==> src/rtl/iter_mult.sv <==
// rtl/iter_mult.sv - iterative shift-add multiplier, one multiplier bit per clock
// Unsigned or two's-complement per transaction; result held until the consumer takes it.
module iter_mult #(
  parameter int W1 = 3,
  parameter int W2 = 4
) (
  input  logic              clk,
  input  logic              rst,
  input  logic              in_valid,
  output logic              in_ready,
  input  logic [W1-1:0]     in_a,
  input  logic [W2-1:0]     in_b,
  input  logic              in_signed,
  output logic              out_valid,
  input  logic              out_ready,
  output logic [W1+W2-1:0]  out_p
);

  localparam int W  = W1 + W2;
  localparam int CW = (W2 > 1) ? $clog2(W2) : 1;
  localparam logic [CW-1:0] CNT_LAST = CW'(W2 - 1);

  typedef enum logic [1:0] {IDLE, BUSY, DONE} state_t;

  state_t        state, state_nxt;
  logic [W1-1:0] a_q;
  logic [W2-1:0] b_q;
  logic          sgn_q;
  logic [W-1:0]  acc;
  logic [CW-1:0] cnt;
  logic          accept;
  logic          last;
  logic [W-1:0]  a_ext;
  logic [W-1:0]  pp;
  logic [W-1:0]  acc_nxt;

  assign in_ready = !rst && ((state == IDLE) || ((state == DONE) && out_ready));
  assign accept   = in_valid && in_ready;
  assign last     = (cnt == CNT_LAST);

  // The top multiplier bit carries weight -2^(W2-1) in signed mode, hence the subtract.
  always_comb begin
    a_ext   = sgn_q ? {{W2{a_q[W1-1]}}, a_q} : {{W2{1'b0}}, a_q};
    pp      = a_ext << cnt;
    acc_nxt = acc;
    if (b_q[cnt]) begin
      acc_nxt = (sgn_q && last) ? (acc - pp) : (acc + pp);
    end
  end

  always_comb begin
    state_nxt = state;
    case (state)
      IDLE:    if (accept) state_nxt = BUSY;
      BUSY:    if (last) state_nxt = DONE;
      DONE:    if (out_ready) state_nxt = accept ? BUSY : IDLE;
      default: state_nxt = IDLE;
    endcase
  end

  always_ff @(posedge clk) begin
    if (rst) begin
      state     <= IDLE;
      out_valid <= 1'b0;
      out_p     <= '0;
      cnt       <= '0;
      acc       <= '0;
      a_q       <= '0;
      b_q       <= '0;
      sgn_q     <= 1'b0;
    end else begin
      state <= state_nxt;
      if (accept) begin
        a_q       <= in_a;
        b_q       <= in_b;
        sgn_q     <= in_signed;
        acc       <= '0;
        cnt       <= '0;
        out_valid <= 1'b0;
      end else if (state == BUSY) begin
        acc <= acc_nxt;
        cnt <= last ? '0 : (cnt + CW'(1));
        if (last) begin
          out_p     <= acc_nxt;
          out_valid <= 1'b1;
        end
      end else if ((state == DONE) && out_ready) begin
        out_valid <= 1'b0;
      end
    end
  end

endmodule
==> config.mk <==
export PLATFORM = asap7
export DESIGN_NAME = iter_mult
export DESIGN_NICKNAME = d
export VERILOG_FILES = /design/src/rtl/iter_mult.sv
export SDC_FILE = /design/constraint.sdc
export NUM_CORES = 1
export LEC_CHECK = 0
export ABC_AREA = 1
export BUFFER_PORTS_ARGS = -buffer_cell BUFx2_ASAP7_75t_R
export CAP_MARGIN = 20
export CORE_MARGIN = 1
export CORE_UTILIZATION = 55
export CORNER = BC
export CTS_BUF_LIST = BUFx16f_ASAP7_75t_R
export DETAILED_ROUTE_END_ITERATION = 8
export GPL_ROUTABILITY_DRIVEN = 1
export PLACE_DENSITY_LB_ADDON = 0.12
export SYNTH_ARGS = -nofsm -noshare
export SYNTH_HDL_FRONTEND = slang
export SYNTH_SLANG_ARGS = --single-unit
export TNS_END_PERCENT = 30
==> constraint.sdc <==
# times in ps, capacitances in fF
create_clock -name clk -period 320 [get_ports clk]
set_input_delay 0 -clock clk [delete_from_list [all_inputs] [get_ports clk]]
set_output_delay 0 -clock clk [all_outputs]
set_load 10 [all_outputs]
==> impl_metrics.tcl <==
set metrics [dict create \
    portBuffers 20 \
    synth_most_common_cell "INVx1" \
    crit_type "flip-flop to flip-flop" \
    dieArea_um2 87.14 \
    clk_pin_slew_worst_paths_ps 10 \
    yosys-top-cells-area "DFFHQNx1, AOI21x1, NAND2x1, OA21x2, AO21x1" \
    dp_hpwl_um 393 \
    layout_min_cycle_time_ps 286.0 \
    synth_largest_area_cell "DFFHQNx1" \
    die_h_um 9.335 \
    wl_per_cell_um 1.418 \
    ys_ff_latch 27 \
    drcViolationCount 0 \
    required_ps 338 \
    cts_buffers 3 \
    vias 2107 \
    leakage_nw 21.71 \
    hold_violations 0 \
    slew_violations 0 \
    path_buf_inv 3 \
    core.rowCount 26 \
    powerDensity_mw_per_mm2 13450 \
    cts_tree "built" \
    layout-drive-gt1-share_pct 30.34 \
    nets 305 \
    cts.sinks 27 \
    area_growth_pct 16.31 \
    grt_pass1_vias 2015 \
    fillers 305 \
    avgSynthCellArea_um2 0.1161 \
    worstMarginPinSlew_ps 75.60 \
    cts_root_buf "BUFx16f" \
    grt_max_degree 17 \
    start_util_pct 57.83 \
    syn_nets 269 \
    setup_viol_count_final 0 \
    critPathMaxStageDelay_ps 46 \
    fin_crit_sh_pct 89.37 \
    finalSetupTns_ps 0 \
    multi_input_area_um2 18.82 \
    grt_usage_pct 7.229 \
    core_area_um2 51.18 \
    seq_area_um2 7.873 \
    io_pins 21 \
    overflow 0 \
    async_flop_share_pct 0 \
    path_cells "INVx1 > NAND2x1 > AOI21x1 > OA21x2 > INVx1 > FAx1 > INVx1 > OAI21x1 > AOI21x1 > FAx1 > XOR2x2 > OA21x2 > AOI21x1" \
    viasPerCell 6.161 \
    holdWs_ps 2.114 \
    max_cap_viol_count 0 \
    max-clock-path-buffers 2 \
    place.gp.congestion 0.5067 \
    status "complete, no violations" \
    yosys-top-cells-count "INVx1, AOI21x1, DFFHQNx1" \
    yosysSeqAreaShare_pct 26.60 \
    slowest_stage "DFFHQNx1" \
    synth_ff_type "DFFHQNx1" \
    startpoint_type "flip-flop" \
    peakVddDrop_mv 3.989 \
    critPathTopFamily "compound AO/OA/AOI/OAI gates" \
    cts_setup_buffers 0 \
    yosys_warnings 1 \
    max_slew_margin_pct 76.37 \
    synth_cell_types 28 \
    syn_area_um2 29.60 \
    grt_pass1_wl_um 830 \
    synthCells 255 \
    end_kind "flip-flop" \
    wl_um 485 \
    fmax_mhz 3497 \
    ant_nets 0 \
    insertedDiodeCount 0 \
    arrival_ps 304 \
    finClkSkew_ps 1.920 \
    grt_setup_unrepaired "false" \
    yosysTopAreaCellShare_pct 26.60 \
    hold_class "input pin to flip-flop" \
    cts_htree_levels 1 \
    first_pass_iters 2 \
    clock_latency_ps 30 \
    first_iter_violations 17 \
    cp_max_fo 5 \
    die_w_um 9.335 \
]
tightest hold or removal path, delay by kind of cell:
family | cells | cell delay [ps]
AO/OA/AOI/OAI | 1 | 21
buffers and inverters | 2 | 22
layout by cell type (no fill, tap or decap), types with 5 or more instances in the layout:
master and count:
INVx1 41, BUFx2 36, AOI21x1 34, DFFHQNx1 27
NAND2x1 26, AO21x1 22, OA21x2 21, NOR2x1 20
OAI21x1 16, AND2x2 6, XOR2x2 6, OA211x2 5
AND3x1 5
sequential cells by signal (all words and copies together), names as in the netlist:
signal     count
acc            7
out_p          7
a_q            3
out_valid      1
sgn_q          1
cnt            2
state          2
b_q            4
logic make-up (layout without fill, tap and decap cells):
kind of cell / count (synthesis) / after routing / share of synthesized area (%)
XOR/XNOR: 7 / 7 / 3.793
adder cells (fa/ha/maj): 2 / 2 / 1.379
buffers and inverters: 52 / 87 / 9.803
AND/OR/NAND/NOR: 66 / 66 / 21.58
AO/OA/AOI/OAI: 101 / 101 / 36.85
flip-flops: 27 / 27 / 26.60
final cells by class:
type,count,area share [%]
clock buffers,4,3.727
flip-flops and latches,27,22.87
multi-input cells,176,54.68
well taps,52,4.405
inverters,45,6.184
repair buffers,38,8.132
metrics by stage:
stage | utilization (%) | setup WS (ps) | area [um2] | cells | total power [mW]
2_1_floorplan | - | 48.63 | 29.60 | 255 | 0.2863
3_3_place_gp | 62.48 | 35.10 | 31.97 | 322 | 0.2975
3_5_place_dp | 62.48 | 33.05 | 31.97 | 322 | 0.2985
4_1_cts | 67.27 | 32.70 | 34.42 | 342 | 0.4652
5_1_grt | 67.27 | 22.16 | 34.42 | 342 | 0.4743
6_report | 67.27 | 34.01 | 34.42 | 342 | 0.4629
final timing paths:
kind	from	endpoint	slack (ps)	depth (start not counted)
max	a_q[1]	acc[5]	34	13
min	in_b[0]	b_q[0]	2	3
max reg2reg	a_q[1]	acc[5]	34	13
min reg2reg	out_p[0]	out_p[0]	46	2
power breakdown:
| group | leakage, nW | internal, mW | switching, mW |
|---|---|---|---|
| logic | 16.0 | 0.0680 | 0.0879 |
| registers | 4.42 | 0.136 | 0.00746 |
| clock network | 1.30 | 0.114 | 0.0501 |
per-layer routing:
| metal | share of wire, % | wire, um | global-route usage (%) | vias up |
|---|---|---|---|---|
| M5 | 2.1 | 10 | 1.273 | 0 |
| M3 | 53 | 258 | 16.00 | 74 |
| M2 | 39 | 187 | 15.18 | 1120 |
| M6 | 0 | 0 | 0 | 0 |
| M1 | - | - | - | 898 |
| M4 | 5.8 | 28 | 2.250 | 15 |
| M7 | 0 | 0 | 0 | - |
repair_timing:
item	in CTS	in global routing
gates resized for setup	0	0
hold buffers	16	0
endpoints found under the hold margin	16	0
No activity file was read; power rests on OpenSTA's default activity.
